<file path="config.mk">
export PLATFORM = ihp-sg13g2
export DESIGN_NAME = io_input_port_flat
export DESIGN_NICKNAME = d
export VERILOG_FILES = /design/src/rtl/io_pkg.sv /design/src/rtl/io_input_port_if.sv /design/src/rtl/io_fifo_mem.sv /design/src/rtl/io_input_port.sv /design/src/flat_wrapper.sv
export SDC_FILE = /design/constraint.sdc
export NUM_CORES = 1
export LEC_CHECK = 0
export ABC_CLOCK_PERIOD_IN_PS = 2000
export BUFFER_PORTS_ARGS = -buffer_cell sg13g2_buf_4
export CAP_MARGIN = 10
export CORE_UTILIZATION = 60
export CTS_CLUSTER_DIAMETER = 150
export DETAILED_ROUTE_END_ITERATION = 8
export PLACE_DENSITY = 0.83
export RECOVER_POWER = 25
export SKIP_LAST_GASP = 1
export SLEW_MARGIN = 20
export SYNTH_ARGS = -nofsm -noshare
export SYNTH_HDL_FRONTEND = slang
export SYNTH_SLANG_ARGS = --single-unit
</file>
<file path="constraint.sdc">
create_clock -name clk -period 2 [get_ports clk]
set_clock_uncertainty 0.2 [all_clocks]
set_input_delay 0.2 -clock clk [delete_from_list [all_inputs] [get_ports clk]]
set_output_delay 0.2 -clock clk [all_outputs]
set_load 0.01 [all_outputs]
</file>
<file path="src/rtl/io_pkg.sv">
// Shared constants and types for the IO input port: word width, FIFO depth,
// and the word/occupancy types derived from them.
package io_pkg;
  localparam int IO_DATA_W     = 32;
  localparam int IO_FIFO_DEPTH = 4;

  typedef logic [IO_DATA_W-1:0]                io_word_t;
  typedef logic [$clog2(IO_FIFO_DEPTH+1)-1:0]  io_cnt_t;
endpackage

</file>
<file path="src/rtl/io_input_port_if.sv">
// Device-side and core-side signals of the IO input port. The optional
// underflow error pair exists only when IO_IN_UNDERFLOW_ERR_EN is defined.
interface io_input_port_if
  import io_pkg::*;
#(
  parameter int DATA_W = IO_DATA_W,
  parameter int DEPTH  = IO_FIFO_DEPTH
);
  logic                         ext_valid;
  logic [DATA_W-1:0]            ext_data;
  logic                         ext_ready;
  logic                         io_req;
  logic                         io_pop;
  logic [DATA_W-1:0]            io_data;
  logic                         io_avail;
  logic                         io_stall;
  logic [$clog2(DEPTH+1)-1:0]   io_count;
`ifdef IO_IN_UNDERFLOW_ERR_EN
  logic                         io_err;
  logic                         io_err_clr;
`endif

  // Driver side: external device plus decode stage.
  modport master (
    output ext_valid, ext_data, io_req, io_pop,
`ifdef IO_IN_UNDERFLOW_ERR_EN
    output io_err_clr,
    input  io_err,
`endif
    input  ext_ready, io_data, io_avail, io_stall, io_count
  );

  // The port itself.
  modport slave (
    input  ext_valid, ext_data, io_req, io_pop,
`ifdef IO_IN_UNDERFLOW_ERR_EN
    input  io_err_clr,
    output io_err,
`endif
    output ext_ready, io_data, io_avail, io_stall, io_count
  );
endinterface

</file>
<file path="src/rtl/io_fifo_mem.sv">
// DEPTH x DATA_W register array: synchronous write port, asynchronous read
// port, used as the show-ahead FIFO storage.
module io_fifo_mem #(
  parameter int DATA_W = 32,
  parameter int DEPTH  = 4
) (
  input  logic                       clk,
  input  logic                       we,
  input  logic [$clog2(DEPTH)-1:0]   waddr,
  input  logic [DATA_W-1:0]          wdata,
  input  logic [$clog2(DEPTH)-1:0]   raddr,
  output logic [DATA_W-1:0]          rdata
);
  logic [DATA_W-1:0] mem [DEPTH];

  // NOTE: storage has no reset; occupancy gates every read, so stale contents
  // are never observed and the array maps onto plain flops or LUT RAM.
  always_ff @(posedge clk) begin
    if (we) mem[waddr] <= wdata;
  end

  assign rdata = mem[raddr];
endmodule

</file>
<file path="src/rtl/io_input_port.sv">
// IO input port: show-ahead FIFO between an external device and the decode
// write mux. Define IO_IN_UNDERFLOW_ERR_EN for a sticky underflow flag.
module io_input_port
  import io_pkg::*;
#(
  parameter int DATA_W = IO_DATA_W,
  parameter int DEPTH  = IO_FIFO_DEPTH
) (
  input  logic             clk,
  input  logic             rst_n,
  io_input_port_if.slave   bus
);
  localparam int AW = $clog2(DEPTH);
  localparam int CW = $clog2(DEPTH+1);

  logic [AW-1:0]     wr_ptr;
  logic [AW-1:0]     rd_ptr;
  logic [CW-1:0]     count;
  logic              full;
  logic              empty;
  logic              push;
  logic              pop;
  logic [DATA_W-1:0] head;

  // Status derives from registered count only, so ext_ready never sees io_pop.
  assign full  = (count == CW'(DEPTH));
  assign empty = (count == '0);
  assign push  = bus.ext_valid & ~full;
  assign pop   = bus.io_pop & ~empty;

  // NOTE: sequential state uses non-blocking assignments so every register
  // samples pre-edge values regardless of statement order.
  always_ff @(posedge clk or negedge rst_n) begin
    if (!rst_n) begin
      wr_ptr <= '0;
      rd_ptr <= '0;
      count  <= '0;
    end else begin
      if (push) wr_ptr <= wr_ptr + AW'(1);
      if (pop)  rd_ptr <= rd_ptr + AW'(1);
      unique case ({push, pop})
        2'b10:   count <= count + CW'(1);
        2'b01:   count <= count - CW'(1);
        default: count <= count;
      endcase
    end
  end

  io_fifo_mem #(
    .DATA_W (DATA_W),
    .DEPTH  (DEPTH)
  ) u_mem (
    .clk   (clk),
    .we    (push),
    .waddr (wr_ptr),
    .wdata (bus.ext_data),
    .raddr (rd_ptr),
    .rdata (head)
  );

  assign bus.ext_ready = ~full;
  assign bus.io_avail  = ~empty;
  assign bus.io_data   = empty ? '0 : head;
  assign bus.io_stall  = bus.io_req & empty;
  assign bus.io_count  = count;

`ifdef IO_IN_UNDERFLOW_ERR_EN
  logic err_q;

  // Set has priority over clear when both land in the same cycle.
  always_ff @(posedge clk or negedge rst_n) begin
    if (!rst_n)                   err_q <= 1'b0;
    else if (bus.io_pop && empty) err_q <= 1'b1;
    else if (bus.io_err_clr)      err_q <= 1'b0;
  end

  assign bus.io_err = err_q;
`endif
endmodule
</file>
<file path="src/flat_wrapper.sv">
// flat-port wrapper written by rule: the top's interface ports become plain ports
module io_input_port_flat import io_pkg::*;
#(
  parameter int DATA_W = IO_DATA_W,
  parameter int DEPTH  = IO_FIFO_DEPTH
)
  (clk, rst_n, bus_ext_valid, bus_ext_data, bus_io_req, bus_io_pop, bus_ext_ready, bus_io_data, bus_io_avail, bus_io_stall, bus_io_count);
  io_input_port_if #(.DATA_W(DATA_W), .DEPTH(DEPTH)) bus_i ();
  input  logic clk;
  input  logic rst_n;
  input wire logic [$bits(bus_i.ext_valid)-1:0] bus_ext_valid;
  input wire logic [$bits(bus_i.ext_data)-1:0] bus_ext_data;
  input wire logic [$bits(bus_i.io_req)-1:0] bus_io_req;
  input wire logic [$bits(bus_i.io_pop)-1:0] bus_io_pop;
  output wire logic [$bits(bus_i.ext_ready)-1:0] bus_ext_ready;
  output wire logic [$bits(bus_i.io_data)-1:0] bus_io_data;
  output wire logic [$bits(bus_i.io_avail)-1:0] bus_io_avail;
  output wire logic [$bits(bus_i.io_stall)-1:0] bus_io_stall;
  output wire logic [$bits(bus_i.io_count)-1:0] bus_io_count;
  assign bus_i.ext_valid = bus_ext_valid;
  assign bus_i.ext_data = bus_ext_data;
  assign bus_i.io_req = bus_io_req;
  assign bus_i.io_pop = bus_io_pop;
  assign bus_ext_ready = bus_i.ext_ready;
  assign bus_io_data = bus_i.io_data;
  assign bus_io_avail = bus_i.io_avail;
  assign bus_io_stall = bus_i.io_stall;
  assign bus_io_count = bus_i.io_count;
  io_input_port #(.DATA_W(DATA_W), .DEPTH(DEPTH)) u_core (.clk(clk), .rst_n(rst_n), .bus(bus_i));
endmodule
</file>
# Word level (Yosys, flattened, before mapping)
# Memory sizes are Yosys's and may differ from the RTL's.
# Cells that the tools add are included.
[totals] regBits=7 latchBits=0 mem_bits_rw=128 mem_bits_ro=0 out_inout_bits=38 wordCells=22 mem_count=1
[memory_table] memory="u_core.u_mem.mem" words=4 width=32 read_ports=1 rd_ports_with_merged_regs=0 write_ports=1 line_no="io_fifo_mem.sv:14" source="logic [DATA_W-1:0] mem [DEPTH];"
[classes] n_addsub=4 mul=0 div_mod_pow=0 order_cmp=0 n_eq_ne=3 n_shift=0 mux=4 n_bitwise=5 reduce_logical=2
[op_table] op="two-way mux 32 bit" n=1
[op_table] op="one-hot mux 3 bit (2 select lines)" n=1
[op_table] op="adder 2 x 1 -> 2 bit, second input constant" n=2
[op_table] op="adder 3 x 1 -> 3 bit, second input constant" n=1
[op_table] op="AND 1 bit" n=3
[op_table] op="equality test 3 bit, second input constant" n=1
[op_table] op="logical NOT 3 bit" n=1
[op_table] op="subtractor 3 x 1 -> 3 bit, second input constant" n=1
[op_table] op="equality test 2 x 1 -> 1 bit, second input constant" n=1
[op_table] op="equality test 2 bit, second input constant" n=1
[op_table] op="two-way mux 1 bit" n=2
[op_table] op="inverter 1 bit" n=2
[op_table] op="nonzero test 2 bit" n=1

# Longest topological paths before layout
# Gate-level depths: netlist (run 1).
[logic_depth] ltp_word=5 mapped_depth=7 mapped_depth_nobuf=5

# Cells and area by module
# Synthesis (run 1) repeated with hierarchy kept, for this count alone.
[unflattened] cells_unflattened=394 hier_area_um2=11278.3
[by_module_without_submodules] module="io_fifo_mem" n_inst=1 cells_each=317 area_each_um2=10196.9
[by_module_without_submodules] module="io_input_port" n_inst=1 cells_each=77 area_each_um2=1081.4

# Worst setup path before layout (run 1)
# OpenSTA, ideal clock, no wires.
[synth_path] kind="flip-flop to flip-flop" startpoint="register u_core.count[0], in the netlist u_core.bus.io_count[0]" endpoint="memory u_core.u_mem.mem[0][0]" t_arrival_ps=1074 required_time_ps=1678 setup_slack_ps=605 stages_incl_launch_ff=7 n_path_buf=2 synth_period_minus_slack_ps=1395 path_cell_list="dfrbpq_1 > buf_16 > nor2_2 > and2_2 > nor4_2 > buf_8 > mux2_1"
[synth_between] elab_chain_len=5
[synth_rtl] element="start, declared" line_no="io_input_port.sv:18" source="logic [CW-1:0] count;"
[synth_rtl] element="start signal, assigned" line_no="io_input_port.sv:42" source="2'b10: count <= count + CW'(1);"
[synth_rtl] element="start signal, assigned" line_no="io_input_port.sv:43" source="2'b01: count <= count - CW'(1);"
[synth_rtl] element="start signal, assigned" line_no="io_input_port.sv:44" source="default: count <= count;"
[synth_rtl] element="equality test 3 bit" line_no="io_input_port.sv:26" source="assign full = (count == CW'(DEPTH));"
[synth_rtl] element="inverter 1 bit" line_no="io_input_port.sv:28" source="assign push = bus.ext_valid & ~full;"
[synth_rtl] element="AND 1 bit" line_no="io_input_port.sv:28"
[synth_rtl] element="two-way mux 1 bit" line_no="io_fifo_mem.sv:19" source="if (we) mem[waddr] <= wdata;"
[synth_rtl] element="two-way mux 1 bit (not written as such)" line_no="io_fifo_mem.sv:19"
[synth_rtl] element="end, declared" line_no="io_fifo_mem.sv:14"
# Every way passes these cells.

# Worst setup path after layout (run 1)
[layout_path] startpoint="register u_core.rd_ptr[0]" endpoint="output bus_io_data[19]"
[layout_between] elab_chain_len=2
[layout_rtl] element="start, declared" line_no="io_input_port.sv:17" source="logic [AW-1:0] rd_ptr;"
[layout_rtl] element="start signal, assigned" line_no="io_input_port.sv:40" source="if (pop) rd_ptr <= rd_ptr + AW'(1);"
[layout_rtl] element="memory (4 x 32 bit)"
[layout_rtl] element="two-way mux 32 bit" line_no="io_input_port.sv:63" source="assign bus.io_data = empty ? '0 : head;"
[layout_rtl] element="end, declared" line_no="flat_wrapper.sv:16" source="output wire logic [$bits(bus_i.io_data)-1:0] bus_io_data;"
# Every way passes these cells.

==> run summary, run 1 <==
status = finished with violations
violated checks = fanout limit
post-synth top area share = 0.582
cell taking the most area after synthesis = dfrbpq_1
depth of the most critical reg-to-reg path = 5
Pre-antenna DRT Iters = 4
HP Start = u_core.u_mem.mem[1][4]$_DFFE_PP_
reg-to-reg endpoint = u_core.u_mem.mem[2][3]$_DFFE_PP_
worst min path class = flip-flop to flip-flop
Initial Util = 0.609
setup TNS = 0 ns
DP HPWL = 14100 um
cell area after layout = 14700 um2
Fillers = 666
Final Max Tran Viols = 0
multi-input logic area = 4230 um2
clock power share = 0.161
RR Startpoint = u_core.bus.io_count[0]$_DFFE_PN0P_
final WL = 19700 um
largest net degree at the start of global routing = 17
Worst Path Required = 1.60 ns
GRT Util Overall = 0.0930
Internal Power = 9.40 mW
die width = 173 um
first-pass GRT wire length = 30800 um
Register Area = 6620 um2
via count = 3894
warnings from Yosys = 1
max-fanout violation count = 1
Peak Freq = 0.533 GHz
die height = 173 um
Area after DPL = 13300 um2
Fin. Hold Viols = 0
cells after synthesis = 400
post-synth cell types = 28
GRT overflow = 0
combinational share of power = 0.339
Peak VDD IR = 0.00612 V
port buffer count = 74
Clock Latency Late Sink = 0.43 ns
Period minus WS final = 1.87 ns
Post-Syn Area per Cell = 28.4 um2
worst-path maximum fanout = 8
drt drc = 0
Power Total = 12.1 mW
n_taps = 0
Hold EP = u_core.u_mem.mem[1][4]$_DFFE_PP_
Sw Ratio = 0.224
post-DR wirelength/cell = 28.0 um
Worst-path clk slew = 0.04 ns
root buf cell = buf_4
reg2reg setup slack = 0.18 ns
Flop pwr share = 0.500
total CTS buffers = 49
Power Density = 825 nW/um2
unrepaired setup endpoints after global routing = no
Post-DRT Antenna Nets = 0
relative slew slack = 0.708
Row Count = 36
Worst-Margin Slew = 0.732 ns
CTS H-tree lvls = 5
DR iter-0 viols = 174
maxcap violations = 0
Synth Register Bits = 135
gp weighted congestion = 0.500
final hold slack = 0.118 ns
Post-Syn Area = 11400 um2
Layout Nets = 737
initial antenna violation count = 0
final worst path period share = 0.937
Hold Path Depth = 1
sequential share of the synthesized area = 0.582
synth top area cells = dfrbpq_1, mux2_1, mux4_1
cell leakage power = 379 nW
# diodes = 0
layout overhead on the synthesized area = 29.0%
layout cell share with drive strength beyond 1 = 0.194
clock sink count = 135
Critical Path Sink Type = output port
Critical Path AT = 1.47 ns
final setup violation count = 0
die area = 29800 um2
CP Class = flip-flop to output port
Core ar. = 18700 um2
Worst setup SP type = flip-flop
Via density = 5.52
Bufs on Longest Clock Path = 3
Top Ports = 75
number of global-route vias before repair = 4300
CTS tree = done
NetSw = 2.71 mW
## worst max-delay path by stage
stage	startpoint	to	slack (ns)	depth (start not counted)
final	u_core.rd_ptr[0]$_DFFE_PN0P_	bus_io_data[19]	0.13	5
after global placement	u_core.bus.io_count[1]$_DFFE_PN0P_	bus_io_data[19]	0.35	6
after global routing	u_core.rd_ptr[0]$_DFFE_PN0P_	bus_io_data[19]	0.03	5
after floorplan	u_core.bus.io_count[0]$_DFFE_PN0P_	u_core.u_mem.mem[0][0]$_DFFE_PP_	0.60	6
after CTS	u_core.bus.io_count[1]$_DFFE_PN0P_	bus_io_data[19]	0.06	6
after detailed placement	u_core.bus.io_count[1]$_DFFE_PN0P_	bus_io_data[19]	0.30	6
## cell usage after synthesis, drive strengths merged
library cell	count
nand2	6
nand3b	2
nor2	2
xnor2	3
tiehi	1
dfrbpq	135
and4	1
nand2b	4
and2	3
nand3	2
a21oi	4
mux2	129
inv	3
nor2b	34
xor2	1
mux4	32
o21ai	3
buf	31
nor3	3
nor4	1
## cells in the final DEF, fill, tap and decap left out
master,count
dfrbpq_1,134
tiehi,128
mux2_1,127
buf_4,103
dlygate4sd3_1,35
buf_1,35
nor2b_1,34
mux4_1,32
buf_8,18
buf_2,11
inv_1,10
nand2_1,6
a21oi_1,4
nand2b_1,4
and2_1,3
xnor2_1,3
o21ai_1,3
nor2_1,2
nor3_1,2
nand3_1,2
nand3b_1,2
mux2_2,2
nor3_2,1
nor4_2,1
and4_1,1
xor2_1,1
dfrbpq_2,1
## routing by layer
layer | track usage | vias up | wire length [um]
Metal3 | 0.137 | 29 | 8130
Metal4 | 0 | 0 | 132
Metal5 | 0 | - | 0
Metal2 | 0.247 | 1797 | 11500
Metal1 | - | 2068 | -
## worst max-delay path, stage by stage (launching register included)
cell	delay, ns
dfrbpq_2	0.29
buf_2	0.19
buf_8	0.14
mux4_1	0.15
nor2b_1	0.14
buf_4	0.13
## sequential cells by signal, summed over array words and instances (netlist names)
name and flops:
u_core.u_mem.mem 128, u_core.bus.io_count 3, u_core.wr_ptr 2, u_core.rd_ptr 2
## logic make-up after synthesis
logic type      share of synthesized area
simple gates                       0.0483
xor+xnor                          0.00511
flops                               0.582
other cells                      0.000638
mux                                 0.313
compound gates                    0.00558
buf+inv                            0.0455
## power by group through the flow
stage | registers [mW] | clock network (mW) | logic [mW]
4_1_cts | 6.06 | 1.96 | 4.16
2_1_floorplan | 5.85 | 0 | 2.95
5_1_grt | 6.16 | 2.09 | 4.41
3_3_place_gp | 6.03 | 0 | 4.00
6_report | 6.05 | 1.95 | 4.11
3_5_place_dp | 6.09 | 0 | 4.08
## metrics by stage
step	utilization	setup slack, ns	cells
after floorplan	-	0.605	527
after global placement	0.710	0.347	612
after detailed placement	0.710	0.301	612
after CTS	0.789	0.0562	703
after global routing	0.785	0.0289	705
final	0.785	0.125	705
## area by class of cell
class | instances | share of cell area
timing repair buffer | 153 | 0.136
tie | 128 | 0.0633
clock inverter | 7 | 0.00260
inverter | 3 | 0.00111
multi-input combinational | 230 | 0.288
sequential | 135 | 0.451
clock buffer | 49 | 0.0584
## what timing repair did
action | in CTS | in global routing
pin swaps | 0 | 1
setup buffers | 0 | 2
setup endpoints to repair | 19 | 16
gates resized for setup | 3 | 2
hold endpoints to repair | 142 | 0
hold buffers | 35 | 0
(Power assumes the default switching activity.)
==> inputs of run 2 (changes only) <==
RECOVER_POWER = unset   (was 25)
==> run 2 against run 1 <==
Net effect:
- the flow still finishes with violations (fanout limit)
- clock power is essentially flat
- combinational power grew 1%
- maximum frequency is essentially flat
- core utilization grew 0.43 points
- largest power group unchanged
==> run summary, run 2 (same netlist as run 1, synthesis figures left out) <==
status = finished with violations
violated checks = fanout limit
# diodes = 0
Top Ports = 75
Critical path origin = u_core.rd_ptr[0]$_DFFE_PN0P_
max-fanout violation count = 1
Clock Latency Late Sink = 0.43 ns
Peak VDD IR = 0.00706 V
Bufs on Longest Clock Path = 3
n_taps = 0
HP Start = u_core.u_mem.mem[3][14]$_DFFE_PP_
DP HPWL = 14100 um
die height = 173 um
GRT overflow = 0
Via density = 5.50
Fin. Hold Viols = 0
unrepaired setup endpoints after global routing = no
Peak Freq = 0.534 GHz
post-DR wirelength/cell = 28.0 um
Layout Utilization = 0.790
port buffer count = 74
CTS H-tree lvls = 5
DR iter-0 viols = 166
die width = 173 um
Top reg by flops = u_core.u_mem.mem
largest net degree at the start of global routing = 17
Metal3 wire len = 8140 um
initial antenna violation count = 0
final setup violation count = 0
layout overhead on the synthesized area = 29.7%
Pre-antenna DRT Iters = 4
cell leakage power = 376 nW
die area = 29800 um2
max FFs per register = 128
most frequent cells in the layout = dfrbpq_1, tiehi, mux2_1
clock sink count = 135
Period minus WS final = 1.87 ns
Worst-Margin Slew = 0.421 ns
layout cell share with drive strength beyond 1 = 0.210
GRT Util Overall = 0.0930
Critical Path AT = 1.47 ns
Post-DRT Antenna Nets = 0
number of global-route vias before repair = 4300
worst-path maximum fanout = 8
maxcap violations = 0
RR Startpoint = u_core.bus.io_count[2]$_DFFE_PN0P_
CP Class = flip-flop to output port
first-pass GRT wire length = 30800 um
root buf cell = buf_4
setup TNS = 0 ns
Final Max Tran Viols = 0
drt drc = 0
Layout Nets = 737
final WL = 19700 um
Initial Util = 0.609
Row Count = 36
Worst-path clk slew = 0.04 ns
Worst setup SP type = flip-flop
via count = 3879
worst min path class = flip-flop to flip-flop
gp weighted congestion = 0.500
relative slew slack = 0.832
Power Density = 823 nW/um2
Metal2 wire length = 11500 um
Worst Path Required = 1.60 ns
Metal4 wire len = 78 um
Core ar. = 18700 um2
CTS tree = done
total CTS buffers = 49
final worst path period share = 0.937
most common cell after layout, fill and taps aside = dfrbpq_1
Critical Path Sink Type = output port
run 2: changes by cell type in the layout (fill, tap and decap cells not counted):
cell	before	now
buf_1	35	27
buf_4	103	110
and2_1	3	2
and2_2	0	1
buf_8	18	19
nor2_1	2	1
nor2_2	0	1
nor3_1	2	1
nor3_2	1	2
run 2: routing by layer:
metal,track usage,share of wire
Metal2,0.247,0.58
Metal3,0.137,0.41
Metal4,0,0.0040
Metal5,0,0
run 2: path summary, 6_finish.rpt:
path	end	slack, ns	depth (start not counted)
max	bus_io_data[19]	0.13	5
max in group asynchronous	u_core.wr_ptr[1]$_DFFE_PN0P_	1.42	2
min reg2reg	u_core.u_mem.mem[3][14]$_DFFE_PP_	0.12	1
max reg2reg	u_core.u_mem.mem[3][21]$_DFFE_PP_	0.39	5
min	u_core.u_mem.mem[3][14]$_DFFE_PP_	0.12	1
min in group asynchronous	u_core.bus.io_count[0]$_DFFE_PN0P_	0.16	2
run 2: worst max-delay path, stage by stage (launching register included):
cell and delay, ns:
dfrbpq_2 0.29, buf_2 0.19, buf_8 0.14, mux4_1 0.15, nor2b_1 0.14, buf_4 0.13
run 2: report_power, final:
| group | internal [mW] | total [mW] | switching (mW) |
|---|---|---|---|
| sequential | 5.52 | 6.05 | 0.531 |
| combinational | 2.71 | 4.15 | 1.43 |
| clock | 1.20 | 1.95 | 0.750 |
run 2: area by class of cell:
type	count	area, um2
clock buffer	49	856
clock inverter	7	38.1
fill	659	3930
tie	128	929
multi-input combinational	230	4240
timing repair buffer	153	2060
inverter	3	16.3
sequential	135	6620
run 2: what timing repair did:
action | in CTS | in global routing
setup endpoints to repair | 19 | 16
gates cloned | 0 | 0
setup buffers | 0 | 2
hold buffers | 35 | 0
pin swaps | 0 | 1
gates resized for setup | 3 | 2
hold endpoints to repair | 142 | 0
run 2: through the flow:
stage	power [mW]	worst slack [ns]	hold WS [ns]	std cells	cell area, um2
floorplan	8.80	0.605	0.0949	527	12300
global placement	10.0	0.347	0.108	612	13300
detailed placement	10.2	0.301	0.109	612	13300
CTS	12.2	0.0562	0.120	703	14700
global route	12.7	0.0227	0.126	705	14800
finish	12.1	0.126	0.119	705	14800
==> inputs of run 3 (changes only) <==
--- a/config.mk
+++ b/config.mk
@@ -9,3 +9,2 @@
 export BUFFER_PORTS_ARGS = -buffer_cell sg13g2_buf_4
-export CAP_MARGIN = 10
 export CORE_UTILIZATION = 60
==> constraint.sdc (replaced) <==
create_clock -name clk -period 2 [get_ports clk]
set_clock_uncertainty 0.2 [all_clocks]
set_input_delay 0.4 -clock clk [delete_from_list [all_inputs] [get_ports clk]]
set_output_delay 0.4 -clock clk [all_outputs]
set_load 0.01 [all_outputs]
==> run 3 against run 2 <==
Net effect:
- the flow still finishes with violations (fanout limit)
- sequential power about the same
- critical path depth unchanged
- clock power about the same
- setup slack got worse by 0.028 ns
- first-iteration DRC count decreased by 2.4%
- critical path type unchanged
==> run summary, run 3 (same netlist as run 1, synthesis figures left out) <==
cell leakage power = 375 nW
final worst path period share = 0.951
layout overhead on the synthesized area = 30.3%
die area = 29800 um2
Post-DRT Antenna Nets = 0
Critical Path AT = 1.30 ns
Critical Path Sink Type = output port
Row Count = 36
drt drc = 0
Worst-path clk slew = 0.04 ns
Top Ports = 75
Initial Util = 0.609
GRT overflow = 0
violated checks = fanout limit
Hold EP = u_core.u_mem.mem[2][12]$_DFFE_PP_
worst-path maximum fanout = 8
Power Total = 12.2 mW
Pre-antenna DRT Iters = 4
maxcap violations = 0
die height = 173 um
gp weighted congestion = 0.515
Power Density = 822 nW/um2
via count = 3888
worst min path class = flip-flop to flip-flop
Peak VDD IR = 0.00716 V
most common cell after layout, fill and taps aside = dfrbpq_1
Metal2 wire length = 10900 um
Metal4 wire len = 196 um
Final Max Tran Viols = 0
Peak Freq = 0.526 GHz
reg-to-reg endpoint = u_core.u_mem.mem[0][24]$_DFFE_PP_
Top reg by flops = u_core.u_mem.mem
fin cells = 707
most frequent cells in the layout = dfrbpq_1, tiehi, mux2_1
CTS tree = done
multi-input logic area = 4240 um2
Fillers = 649
Via density = 5.50
post-DR wirelength/cell = 27.1 um
max FFs per register = 128
unrepaired setup endpoints after global routing = no
layout cell share with drive strength beyond 1 = 0.221
crit-path max cell delay = 0.21 ns
Core ar. = 18700 um2
clock sink count = 135
number of global-route vias before repair = 4470
CP Class = flip-flop to output port
port buffer count = 74
depth of the most critical reg-to-reg path = 7
Metal3 wire len = 8120 um
DR iter-0 viols = 162
Clock Latency Late Sink = 0.43 ns
final setup violation count = 0
Cell Chain, Critical Path = buf_8 > buf_8 > mux4_1 > nor2b_1 > buf_4
Register Area = 6620 um2
relative slew slack = 0.881
reg2reg setup slack = 0.32 ns
first-pass GRT wire length = 30900 um
Hold Path Depth = 1
cell mode on critical path = buf_8
largest net degree at the start of global routing = 17
die width = 173 um
Worst setup SP type = flip-flop
DP HPWL = 13700 um
max-fanout violation count = 1
Worst-Margin Slew = 0.298 ns
# diodes = 0
GRT Util Overall = 0.0922
RR Startpoint = u_core.bus.io_count[1]$_DFFE_PN0P_
Layout Nets = 739
n_taps = 0
HP Start = u_core.u_mem.mem[2][12]$_DFFE_PP_
status = finished with violations
critical path's slowest cell = dfrbpq_1
root buf cell = buf_4
Bufs on Longest Clock Path = 3
Fin. Hold Viols = 0
placed insts = 615
total CTS buffers = 49
CTS H-tree lvls = 5
final WL = 19200 um
Period minus WS final = 1.90 ns
initial antenna violation count = 0
Worst Path Required = 1.40 ns
[run 3: changes by cell type in the layout (fill, tap and decap cells not counted)]
cell   change
buf_1      -6
buf_4      +5
buf_2      +2
buf_8      +1
[run 3: through the flow]
step	instance area, um2	TNS [ns]	hold WS (ns)	setup slack (ns)	utilization
after floorplan	12300	0	0.0949	0.502	-
after global placement	13300	0	0.108	0.279	0.710
after detailed placement	13300	0	0.109	0.262	0.710
after CTS	14800	-0.0105	0.120	-0.0105	0.790
after global routing	14800	0	0.130	0.00334	0.794
final	14800	0	0.120	0.0982	0.794
[run 3: power breakdown]
| group | switching [mW] | internal [mW] | total [mW] |
|---|---|---|---|
| clock | 0.751 | 1.20 | 1.95 |
| combinational | 1.43 | 2.78 | 4.21 |
| sequential | 0.508 | 5.52 | 6.03 |
| total | 2.69 | 9.50 | 12.2 |
[run 3: final cells by class]
class                           count  share of cell area
Inverter                            3             0.00110
Sequential cell                   135               0.446
Clock buffer                       49              0.0578
Clock inverter                      7             0.00257
Tie cell                          128              0.0627
Timing Repair Buffer              155               0.143
Multi-Input combinational cell    230               0.286
[run 3: worst max-delay path, delay by kind of cell (launching register included)]
kind	cells	cell delay, ns
muxes	1	0.21
DFF	1	0.21
and+or+nand+nor	1	0.13
buffers and inverters	3	0.32
[run 3: layer usage]
layer | GRT usage | up-vias | part of all wire
Metal1 | - | 2073 | -
Metal2 | 0.244 | 1788 | 0.57
Metal3 | 0.137 | 27 | 0.42
Metal4 | 0 | 0 | 0.010
Metal5 | 0 | - | 0
[run 3: worst max path at each step]
| stage | start | end | slack (ns) |
|---|---|---|---|
| 3_5_place_dp | bus_ext_valid | u_core.u_mem.mem[3][3]$_DFFE_PP_ | 0.26 |
| 6_report | u_core.rd_ptr[0]$_DFFE_PN0P_ | bus_io_data[24] | 0.1 |
| 4_1_cts | u_core.rd_ptr[0]$_DFFE_PN0P_ | bus_io_data[26] | -0.01 |
| 5_1_grt | u_core.rd_ptr[0]$_DFFE_PN0P_ | bus_io_data[24] | 0.003 |
| 2_1_floorplan | bus_ext_valid | u_core.u_mem.mem[0][0]$_DFFE_PP_ | 0.50 |
| 3_3_place_gp | bus_ext_valid | u_core.u_mem.mem[3][7]$_DFFE_PP_ | 0.28 |
[run 3: what timing repair did]
action                                  4_1_cts  5_1_grt
hold buffers                                 35        0
setup buffers                                 0        1
endpoints found under the setup margin       20       24
hold endpoints to repair                    138        0
resized for setup                             8        9
